--- src/rtl/gamepad_pkg.sv ---
// Shared types for the serial gamepad reader.
// Sequencer states and pad word geometry.
package gamepad_pkg;

  localparam int PAD_BITS = 16;
  localparam int BTN_BITS = 12;

  typedef enum logic [2:0] {
    IDLE,
    LATCH,
    CLK_LOW,
    CLK_HIGH,
    DONE
  } state_t;

endpackage

--- src/rtl/sync_2ff.sv ---
// Two-flop synchronizer for asynchronous pad data lines.
// One flop pair per bit, async active-low reset.
module sync_2ff #(
  parameter int W = 1
) (
  input  logic         i_clk,
  input  logic         i_rst_n,
  input  logic [W-1:0] i_d,
  output logic [W-1:0] o_q
);

  logic [W-1:0] r_meta;
  logic [W-1:0] r_sync;

  always_ff @(posedge i_clk or negedge i_rst_n) begin
    if (!i_rst_n) begin
      r_meta <= '0;
      r_sync <= '0;
    end else begin
      r_meta <= i_d;
      r_sync <= r_meta;
    end
  end

  assign o_q = r_sync;

endmodule

--- src/rtl/gamepad_reader.sv ---
// Serial gamepad reader: latches all pads, shifts 16 bits each,
// and publishes the 12 button bits per player at once.
module gamepad_reader
  import gamepad_pkg::*;
#(
  parameter int HALF_PERIOD = 300,
  parameter int PLAYERS     = 2
) (
  input  logic                          clk,
  input  logic                          reset_n,
  input  logic                          poll,
  input  logic [PLAYERS-1:0]            pad_data,
  output logic                          pad_latch,
  output logic                          pad_clk,
  output logic [BTN_BITS*PLAYERS-1:0]   pad_btn,
  output logic                          busy,
  output logic                          valid
);

  localparam int CW = $clog2(2*HALF_PERIOD+1);
  localparam logic [CW-1:0] LATCH_END = CW'(2*HALF_PERIOD-1);
  localparam logic [CW-1:0] HALF_END  = CW'(HALF_PERIOD-1);
  localparam logic [3:0]    LAST_BIT  = 4'(PAD_BITS-1);

  state_t                        r_state;
  state_t                        w_next;
  logic [CW-1:0]                 r_cnt;
  logic [3:0]                    r_bit;
  logic [PAD_BITS-1:0]           r_shift [PLAYERS];
  logic [BTN_BITS*PLAYERS-1:0]   r_btn;
  logic                          r_latch;
  logic                          r_pclk;
  logic [PLAYERS-1:0]            w_sync;
  logic                          w_cnt_end;
  logic                          w_unused_id;

  sync_2ff #(
    .W (PLAYERS)
  ) u_sync (
    .i_clk   (clk),
    .i_rst_n (reset_n),
    .i_d     (pad_data),
    .o_q     (w_sync)
  );

  always_comb begin
    w_cnt_end = 1'b0;
    unique case (r_state)
      LATCH:    w_cnt_end = (r_cnt == LATCH_END);
      CLK_LOW,
      CLK_HIGH: w_cnt_end = (r_cnt == HALF_END);
      default:  w_cnt_end = 1'b0;
    endcase
  end

  always_comb begin
    w_next = r_state;
    unique case (r_state)
      IDLE:     if (poll) w_next = LATCH;
      LATCH:    if (w_cnt_end) w_next = CLK_LOW;
      CLK_LOW:  if (w_cnt_end) w_next = CLK_HIGH;
      CLK_HIGH: begin
        if (w_cnt_end) begin
          w_next = (r_bit == LAST_BIT) ? DONE : CLK_LOW;
        end
      end
      DONE:     w_next = IDLE;
      default:  w_next = IDLE;
    endcase
  end

  always_ff @(posedge clk or negedge reset_n) begin
    if (!reset_n) begin
      r_state <= IDLE;
    end else begin
      r_state <= w_next;
    end
  end

  // Phase counter restarts on every state change.
  always_ff @(posedge clk or negedge reset_n) begin
    if (!reset_n) begin
      r_cnt <= '0;
    end else if (w_next != r_state || r_state == IDLE) begin
      r_cnt <= '0;
    end else begin
      r_cnt <= r_cnt + CW'(1);
    end
  end

  always_ff @(posedge clk or negedge reset_n) begin
    if (!reset_n) begin
      r_bit <= '0;
    end else if (r_state == DONE) begin
      r_bit <= '0;
    end else if (r_state == CLK_HIGH && w_cnt_end && r_bit != LAST_BIT) begin
      r_bit <= r_bit + 4'd1;
    end
  end

  always_ff @(posedge clk or negedge reset_n) begin
    if (!reset_n) begin
      for (int p = 0; p < PLAYERS; p++) begin
        r_shift[p] <= '0;
      end
    end else if (r_state == CLK_LOW && w_cnt_end) begin
      for (int p = 0; p < PLAYERS; p++) begin
        r_shift[p][r_bit] <= w_sync[p];
      end
    end
  end

  // Buttons change only when the full word is in, alongside valid.
  always_ff @(posedge clk or negedge reset_n) begin
    if (!reset_n) begin
      r_btn <= '0;
    end else if (w_next == DONE) begin
      for (int p = 0; p < PLAYERS; p++) begin
        r_btn[p*BTN_BITS +: BTN_BITS] <= r_shift[p][BTN_BITS-1:0];
      end
    end
  end

  always_ff @(posedge clk or negedge reset_n) begin
    if (!reset_n) begin
      r_latch <= 1'b0;
      r_pclk  <= 1'b1;
    end else begin
      r_latch <= (w_next == LATCH);
      r_pclk  <= (w_next != CLK_LOW);
    end
  end

  always_comb begin
    w_unused_id = 1'b0;
    for (int p = 0; p < PLAYERS; p++) begin
      w_unused_id = w_unused_id ^ (^r_shift[p][PAD_BITS-1:BTN_BITS]);
    end
  end

  assign pad_latch = r_latch;
  assign pad_clk   = r_pclk;
  assign pad_btn   = r_btn;
  assign busy      = (r_state != IDLE);
  assign valid     = (r_state == DONE);

endmodule

--- config.mk ---
export PLATFORM = asap7
export DESIGN_NAME = gamepad_reader
export DESIGN_NICKNAME = d
export VERILOG_FILES = /design/src/rtl/gamepad_pkg.sv /design/src/rtl/sync_2ff.sv /design/src/rtl/gamepad_reader.sv
export SDC_FILE = /design/constraint.sdc
export NUM_CORES = 1
export LEC_CHECK = 0
export BUFFER_PORTS_ARGS = -buffer_cell BUFx2_ASAP7_75t_R
export CORE_MARGIN = 0.75
export CORE_UTILIZATION = 45
export CORNER = WC
export CTS_BUF_LIST = BUFx8_ASAP7_75t_R
export DETAILED_ROUTE_END_ITERATION = 6
export PLACE_DENSITY_LB_ADDON = 0.12
export SLEW_MARGIN = 40
export SYNTH_ARGS = -nofsm -noshare
export SYNTH_HDL_FRONTEND = slang
export SYNTH_HIERARCHICAL = 1
export SYNTH_MINIMUM_KEEP_SIZE = 0
export SYNTH_SLANG_ARGS = --single-unit
--- constraint.sdc ---
# times in ps, capacitances in fF
create_clock -name clk -period 1360 [get_ports clk]
set_clock_uncertainty 20 [all_clocks]
set_input_delay 68 -clock clk [delete_from_list [all_inputs] [get_ports clk]]
set_output_delay 68 -clock clk [all_outputs]
set_load 5 [all_outputs]
==> results of run 1 <==
-- routing by layer --
metal,GRT usage [%],up-vias
M7,0,-
M6,0,0
M5,3.30,0
M4,1.87,31
M3,14.6,143
M2,17.0,1882
M1,-,1286
-- power groups by stage --
stage / clock [W] / sequential (W) / combinational, W
6_report: 0.0000371 / 0.0000341 / 0.0000118
5_1_grt: 0.0000391 / 0.0000343 / 0.0000126
4_1_cts: 0.0000377 / 0.0000341 / 0.0000118
3_5_place_dp: 0 / 0.0000348 / 0.0000116
3_3_place_gp: 0 / 0.0000348 / 0.0000115
2_1_floorplan: 0 / 0.0000340 / 0.0000109
-- area by class of cell --
cell class	instances	area [sq um]	share of cell area, %
timing repair buffer	41	3.05	5.08
tap	78	2.27	3.79
inverter	55	2.52	4.20
sequential	71	26.9	44.8
clock buffer	9	1.57	2.62
clock inverter	6	0.452	0.753
tie	71	3.11	5.17
multi-input combinational	200	20.1	33.5
-- logic make-up (layout without fill, tap and decap cells) --
group / Yosys count / after routing / share of synthesized area, %
flops: 71 / 71 / 52.5
xor+xnor: 6 / 6 / 1.88
buf+inv: 73 / 111 / 8.00
other cells: 2 / 71 / 0.171
simple gates: 133 / 133 / 24.9
compound gates: 61 / 61 / 12.5
-- through the flow --
step,power [W],instance area [sq um],hold WS (ps),instances,setup slack [ps]
floorplan,0.0000449,54.2,5.16,415,835
global placement,0.0000463,57.4,54.8,509,706
detailed placement,0.0000464,57.4,54.9,509,695
CTS,0.0000837,59.8,16.0,529,696
global route,0.0000860,60.0,16.3,531,689
finish,0.0000829,60.0,10.9,531,708
-- registers in the layout, indices dropped and copies added, names as in the netlist --
signal / count
pad_latch: 1
u_sync/o_q: 2
r_shift: 24
pad_clk: 1
r_bit: 4
u_sync/r_meta: 2
pad_btn: 24
r_cnt: 10
r_state: 3
-- worst max-delay path by stage --
stage	to	cells past startpoint	slack, ps	startpoint
CTS	pad_btn[0]	6	696	r_bit[0]
global placement	pad_btn[0]	6	706	r_bit[0]
finish	pad_btn[17]	6	708	r_bit[1]
global route	pad_btn[6]	6	689	r_bit[1]
detailed placement	pad_btn[0]	6	695	r_bit[0]
floorplan	pad_btn[18]	7	835	r_cnt[0]
-- cells in the mapped netlist --
master / instances / area (sq um)
AO21x1: 11 / 0.962
XNOR2x2: 3 / 0.481
XOR2x2: 3 / 0.481
INVx1: 51 / 2.23
BUFx6f: 3 / 0.437
AND2x4: 4 / 0.583
OA211x2: 2 / 0.233
AND3x1: 12 / 1.05
DFFASRHQNx1: 71 / 26.9
OA21x2: 26 / 2.65
NOR2x1: 4 / 0.350
OR3x1: 18 / 1.57
NAND2x1: 32 / 2.80
INVx3: 4 / 0.292
TIEHIx1: 2 / 0.0875
AND5x1: 7 / 0.816
AOI21x1: 17 / 1.98
NOR2x2: 1 / 0.146
OR4x1: 12 / 1.22
AND4x1: 6 / 0.612
BUFx3: 3 / 0.262
OAI21x1: 5 / 0.583
OR5x1: 12 / 1.40
OR2x2: 5 / 0.437
AND2x2: 20 / 1.75
BUFx2: 12 / 0.875
-- worst reg2reg max path: stages, from the launching register on --
cell and delay [ps]:
DFFASRHQNx1 157, OR2x2 68, OR3x1 68, OR5x1 137
BUFx2 99, NAND2x1 38, OA21x2 36
-- repair_timing --
item                                   in CTS  in global routing
endpoints found under the hold margin      23                  0
hold buffers                                5                  0
setup buffers                               0                  0
==> results.py, run 1 <==
metrics = {
    "drt": {
        "routed_wl_um": 848,
        "drc": 0,
        "wl_m4_um": 53,
        "vias": 3342,
        "drt_iter0_markers": 63,
        "ant_nets": 0,
        "top_layer_used": "M5",
        "dr.pass1.iters": 3,
        "wl_m2_um": 339,
        "wl_per_cell_um": 1.60,
        "via_per_inst": 6.29,
        "wl_m3_um": 426,
    },
    "timing": {
        "slew_viol_final": 0,
        "fin_crit_sh_pct": 47.9,
        "finalSetupViolations": 0,
        "finalCriticalPeriod_ps": 652,
        "tns_ps": 0,
        "relSlewSlack_pct": 45.5,
        "hold_viol_final": 0,
        "max_freq_mhz": 1530,
        "tightest_slew_ps": 174,
        "rsz0062_at_grt": "no",
    },
    "logic_synthesis": {
        "synthCells": 346,
        "syn_area_sq_um": 51.2,
        "yosysSeqAreaShare_pct": 52.5,
        "yosysUniqueCellTypes": 26,
        "syn_avg_cell_area_sq_um": 0.148,
        "synth_seq_cells": 71,
        "yosysWarnings": 33,
    },
    "place": {
        "place.gp.congestion": 0.548,
        "numPortBuffers": 32,
        "dp_hpwl_um": 591,
    },
    "cells_and_area": {
        "final_cell_mix": "DFFASRHQNx1, TIEHIx1, INVx1",
        "drive_gt1_share_pct": 27.4,
        "antennaDiodeCount": 0,
        "utilization_pct": 53.6,
        "nFillCells": 642,
        "nets": 454,
        "syn_to_final_growth_pct": 17.2,
    },
    "pwr": {
        "power_frac_comb_pct": 14.2,
        "seqPwrFrac_pct": 41.1,
        "sw_frac_of_total_pct": 31.8,
        "peakVddDrop_v": 0.000660,
        "leakagePower_nw": 643,
        "switchingPower_w": 0.0000264,
        "pwr-share-clk_pct": 44.7,
        "internal_power_w": 0.0000559,
        "power_density_mw_per_mm2": 1380,
    },
    "floorplan": {
        "dieArea_sq_um": 148,
        "die_h_um": 12.2,
        "row_count": 39,
        "die_x_um": 12.2,
        "start_util_pct": 45.7,
        "io_pins": 33,
        "core_sq_um": 112,
    },
    "clocking": {
        "path_clk_slew_ps": 25,
        "clockRootBuffer": "BUFx8",
        "cts-resized-gates": 0,
        "clkLatencyLatePin_ps": 75,
        "cts_tree": "built",
        "cts_max_path_buffers": 2,
        "cts-htree-levels": 3,
        "clock-sinks": 71,
        "cts_made_buffers": 9,
    },
    "grt": {
        "grt_pass1_vias": 3054,
        "grt_max_degree": 38,
        "grt_usage_pct": 7.43,
        "grt_pass1_wl_um": 1440,
        "globalRouteOverflowTotal": 0,
    },
    "critical_path": {
        "start_kind": "register",
        "cp_num_buf_inv": 1,
        "cpPeakStageDelay_ps": 157,
        "r2r_end": "pad_btn[17]",
        "required_ps": 1386,
        "rrSetupSlack_ps": 708,
        "cp_slowest_cell": "DFFASRHQNx1",
        "critical_path_class": "reg -> reg",
        "path_cells": "OR2x2, OR3x1, OR5x1, BUFx2, NAND2x1, OA21x2",
        "reg2reg_depth": 6,
        "cp-end-kind": "register",
        "crit_fanout": 19,
        "cp_data_arrival_time_ps": 678,
        "critPathTopFamily": "simple AND/OR/NAND/NOR gates",
        "rr_startpoint": "r_bit[1]",
    },
    "outcome": {
        "status": "finished, final reports clean",
    },
    "run": {
        "maxCapViolCount": 0,
    },
    "min_path": {
        "hold_path.class": "in -> async",
    },
}
No activity file was read; power rests on OpenSTA's default activity.
==> run 2: changes to the inputs <==
- clock period: 1360 -> 650 ps (I/O delays scaled with it)
==> run 2 against run 1 <==
  * Clock power grew 120%
  * Sequential power grew 110%
  * Total power grew 110%
  * First-iteration DRC count grew 16%
  * Non-clock buffer count grew 6
  * Wire length grew 2.9%
  * Via count grew 1.8%
  * Die area is the same
  * Register-to-register slack lost 620 ps
  * Critical path depth is the same
  * Largest power group unchanged
  * Highest routed layer unchanged
==> results.py, run 2 (same netlist as run 1, synthesis figures left out) <==
metrics = {
    "critical_path": {
        "cpPeakStageDelay_ps": 116,
        "start_kind": "register",
        "path_cells": "OR2x2, OR5x1, OR5x1, BUFx3, AND2x2, AOI21x1",
        "reg2reg_depth": 6,
        "crit_path_frequent_cell": "OR5x1",
        "cp-end-kind": "register",
        "rrSetupSlack_ps": 86,
        "rr_startpoint": "r_cnt[0]",
        "cp_num_buf_inv": 1,
        "cp_slowest_cell": "DFFASRHQNx1",
        "required_ps": 670,
        "r2r_end": "pad_btn[12]",
        "critPathTopFamily": "simple AND/OR/NAND/NOR gates",
        "cp_data_arrival_time_ps": 585,
        "crit_fanout": 32,
        "critical_path_class": "reg -> reg",
        "cp-startpoint": "r_cnt[0]",
    },
    "cells_and_area": {
        "design_area_sq_um": 60.6,
        "final_cells": 538,
        "nets": 460,
        "final_cell_mix": "DFFASRHQNx1, TIEHIx1, INVx1",
        "drive_gt1_share_pct": 28.0,
        "syn_to_final_growth_pct": 18.4,
        "antennaDiodeCount": 0,
    },
    "place": {
        "dpl-instance-area_sq_um": 57.6,
        "place.gp.congestion": 0.541,
        "numPortBuffers": 32,
        "dp_hpwl_um": 594,
        "place_inst": 511,
        "dp_slack_ps": 85.8,
    },
    "clocking": {
        "cts_tree": "built",
        "cts_made_buffers": 9,
        "cts-htree-levels": 3,
        "cts-resized-gates": 0,
        "clkLatencyLatePin_ps": 75,
        "hold_buffers": 11,
        "path_clk_slew_ps": 23,
        "clock-sinks": 71,
        "cts_max_path_buffers": 2,
        "clockRootBuffer": "BUFx8",
        "cts_post_setup_buffers_inserted": 0,
    },
    "drt": {
        "vias": 3402,
        "ant_nets": 0,
        "via_per_inst": 6.32,
        "drc": 0,
        "routed_wl_um": 873,
        "dr.pass1.iters": 3,
        "wl_per_cell_um": 1.62,
        "drt_iter0_markers": 73,
    },
    "run": {
        "maxCapViolCount": 0,
    },
    "timing": {
        "tightest_slew_ps": 171,
        "finalSetupViolations": 0,
        "relSlewSlack_pct": 46.4,
        "slew_viol_final": 0,
        "finalCriticalPeriod_ps": 564,
        "tns_ps": 0,
        "fin_ws_ps": 85.6,
        "fin_crit_sh_pct": 86.8,
        "rsz0062_at_grt": "no",
        "max_freq_mhz": 1770,
        "hold_viol_final": 0,
    },
    "min_path": {
        "hold_path.class": "in -> reg",
        "timing.hold.worst_path_depth": 3,
        "hp-start": "poll",
        "min_to": "r_state[0]",
    },
    "grt": {
        "grt_usage_pct": 7.62,
        "grt_pass1_wl_um": 1470,
        "grt_max_degree": 38,
        "globalRouteOverflowTotal": 0,
        "grt_pass1_vias": 3057,
    },
    "floorplan": {
        "dieArea_sq_um": 148,
        "row_count": 39,
        "die_x_um": 12.2,
        "core_sq_um": 112,
        "start_util_pct": 45.7,
        "io_pins": 33,
        "die_h_um": 12.2,
    },
    "pwr": {
        "power_density_mw_per_mm2": 2940,
        "peakVddDrop_v": 0.00141,
        "total_power_w": 0.000178,
        "leakagePower_nw": 652,
    },
    "outcome": {
        "status": "finished, final reports clean",
    },
}
[run 2: per-layer routing]
layer	global-route usage (%)	wire [um]	part of all wire, %	vias to the layer above
M7	0	0	0	-
M6	0	0	0	0
M5	2.94	27	3.1	0
M4	1.79	42	4.8	31
M3	14.7	437	50	135
M2	18.3	365	42	1937
M1	-	-	-	1299
[run 2: worst reg2reg max path, stage by stage (launching register included)]
cell and delay, ps:
DFFASRHQNx1 116, OR2x2 49, OR5x1 112, OR5x1 82
BUFx3 72, AND2x2 59, AOI21x1 19
[run 2: cell type report]
type                    instances  area [sq um]
tie cells                      71          3.11
fillers                       641          51.4
repair buffers                 47          3.48
inverters                      55          2.52
clock buffers                  11          1.92
clock inverters                 5         0.292
flip-flops and latches         71          26.9
multi-input cells             200          20.1
well taps                      78          2.27
[run 2: metrics by stage]
| step | utilization [%] | hold slack, ps |
|---|---|---|
| 2_1_floorplan | - | -30.3 |
| 3_3_place_gp | 51.4 | 19.3 |
| 3_5_place_dp | 51.4 | 19.4 |
| 4_1_cts | 54.1 | 5.10 |
| 5_1_grt | 54.1 | 3.81 |
| 6_report | 54.1 | 5.98 |
[run 2: report_power, final]
| part | internal [W] | switching [W] |
|---|---|---|
| sequential | 0.0000657 | 0.00000548 |
| clock | 0.0000464 | 0.0000355 |
| combinational | 0.0000120 | 0.0000125 |
[run 2: worst max-delay path by stage]
stage / depth (start not counted) / endpoint
6_report: 6 / pad_btn[12]
5_1_grt: 6 / pad_btn[10]
4_1_cts: 6 / pad_btn[12]
3_5_place_dp: 6 / pad_btn[12]
3_3_place_gp: 6 / pad_btn[12]
2_1_floorplan: 7 / pad_btn[18]
==> run 3: changes to the inputs <==
- HOLD_SLACK_MARGIN: default -> 12.0
==> run 3 against run 2 <==
  * Global-route usage barely moved
  * Combinational power hardly changed
  * Total power about the same
  * First-iteration DRC count grew 21%
  * Sequential power barely moved
==> results.py, run 3 (same netlist as run 1, synthesis figures left out) <==
metrics = {
    "pwr": {
        "leakagePower_nw": 652,
        "pwr-share-clk_pct": 45.9,
        "internal_power_w": 0.000124,
        "power_frac_comb_pct": 14.1,
        "peakVddDrop_v": 0.00140,
        "total_power_w": 0.000178,
        "switchingPower_w": 0.0000536,
        "power_density_mw_per_mm2": 2940,
        "seqPwrFrac_pct": 40.0,
        "sw_frac_of_total_pct": 30.0,
    },
    "timing": {
        "fin_crit_sh_pct": 87.0,
        "hold-worst-slack_ps": 16.1,
        "max_freq_mhz": 1770,
        "relSlewSlack_pct": 46.2,
        "tightest_slew_ps": 172,
        "finalCriticalPeriod_ps": 565,
        "hold_viol_final": 0,
        "rsz0062_at_grt": "no",
        "slew_viol_final": 0,
        "tns_ps": 0,
        "finalSetupViolations": 0,
    },
    "drt": {
        "drt_iter0_markers": 88,
        "ant_nets": 0,
        "dr.pass1.iters": 4,
        "vias": 3387,
        "routed_wl_um": 871,
        "via_per_inst": 6.28,
        "wl_per_cell_um": 1.62,
        "drc": 0,
    },
    "floorplan": {
        "die_x_um": 12.2,
        "io_pins": 33,
        "die_h_um": 12.2,
        "core_sq_um": 112,
        "dieArea_sq_um": 148,
        "start_util_pct": 45.7,
        "row_count": 39,
    },
    "cells_and_area": {
        "final_cells": 539,
        "drive_gt1_share_pct": 28.2,
        "nets": 461,
        "antennaDiodeCount": 0,
        "design_area_sq_um": 60.7,
        "syn_to_final_growth_pct": 18.5,
        "final_cell_mix": "DFFASRHQNx1, TIEHIx1, INVx1",
    },
    "outcome": {
        "status": "finished, final reports clean",
    },
    "clocking": {
        "clock-sinks": 71,
        "cts-htree-levels": 3,
        "cts_tree": "built",
        "cts_made_buffers": 9,
        "cts_post_setup_buffers_inserted": 0,
        "cts-resized-gates": 0,
        "clkLatencyLatePin_ps": 75,
        "hold_buffers": 12,
        "clockRootBuffer": "BUFx8",
        "path_clk_slew_ps": 22,
        "cts_max_path_buffers": 2,
    },
    "place": {
        "place.gp.congestion": 0.541,
        "place_inst": 511,
        "dp_hpwl_um": 594,
        "numPortBuffers": 32,
        "dpl-instance-area_sq_um": 57.6,
    },
    "critical_path": {
        "critical_path_class": "reg -> reg",
        "start_kind": "register",
        "crit_fanout": 32,
        "reg2reg_depth": 6,
        "cp_data_arrival_time_ps": 586,
        "cp-end-kind": "register",
        "required_ps": 670,
    },
    "min_path": {
        "timing.hold.worst_path_depth": 4,
        "hold_path.class": "in -> reg",
    },
    "grt": {
        "grt_pass1_vias": 3067,
        "grt_pass1_wl_um": 1470,
        "globalRouteOverflowTotal": 0,
        "grt_usage_pct": 7.62,
        "grt_max_degree": 38,
    },
    "run": {
        "maxCapViolCount": 0,
    },
}
## run 3: changes by cell type in the layout (fill, tap and decap cells not counted), sizes merged
cell	delta
BUF	+1
## run 3: worst paths after layout
kind	from	slack (ps)	end
worst max-delay path	r_cnt[0]	85	pad_btn[12]
worst min-delay path	pad_data[1]	16	u_sync/r_meta[1]
worst max register to register	r_cnt[0]	85	pad_btn[12]
worst min register to register	u_sync/r_meta[1]	54	u_sync/o_q[1]
max in group asynchronous	reset_n	505	r_state[2]
min in group asynchronous	reset_n	18	pad_clk
## run 3: cell type report
class / count / area (sq um)
tap: 78 / 2.27
inverter: 55 / 2.52
clock buffer: 11 / 1.92
clock inverter: 5 / 0.292
tie: 71 / 3.11
fill: 641 / 51.3
sequential: 71 / 26.9
multi-input combinational: 200 / 20.1
timing repair buffer: 48 / 3.56
## run 3: through the flow
stage / utilization [%] / worst slack [ps]
2_1_floorplan: - / 125
3_3_place_gp: 51.4 / 96.7
3_5_place_dp: 51.4 / 85.8
4_1_cts: 54.2 / 85.8
5_1_grt: 54.2 / 70.8
6_report: 54.2 / 84.6
## run 3: per-layer routing
| layer | wire (um) | global-route usage, % | vias up | share of wire [%] |
|---|---|---|---|---|
| M1 | - | - | 1301 | - |
| M2 | 361 | 18.3 | 1926 | 41 |
| M3 | 442 | 14.7 | 130 | 51 |
| M4 | 44 | 1.79 | 30 | 5.1 |
| M5 | 23 | 2.88 | 0 | 2.6 |
| M6 | 0 | 0 | 0 | 0 |
| M7 | 0 | 0 | - | 0 |
## run 3: power groups by stage
stage          Combinational [W]  Clock [W]  Sequential [W]
6_report               0.0000251  0.0000819       0.0000713
4_1_cts                0.0000249  0.0000832       0.0000713
2_1_floorplan          0.0000224          0       0.0000710
3_5_place_dp           0.0000238          0       0.0000726
3_3_place_gp           0.0000237          0       0.0000726
5_1_grt                0.0000266  0.0000866       0.0000717
## run 3: worst max-delay path, cell delays in order (launching register included)
cell and delay (ps):
DFFASRHQNx1 116, OR2x2 49, OR5x1 112, OR5x1 82, BUFx3 72, AND2x2 56
AOI21x1 19
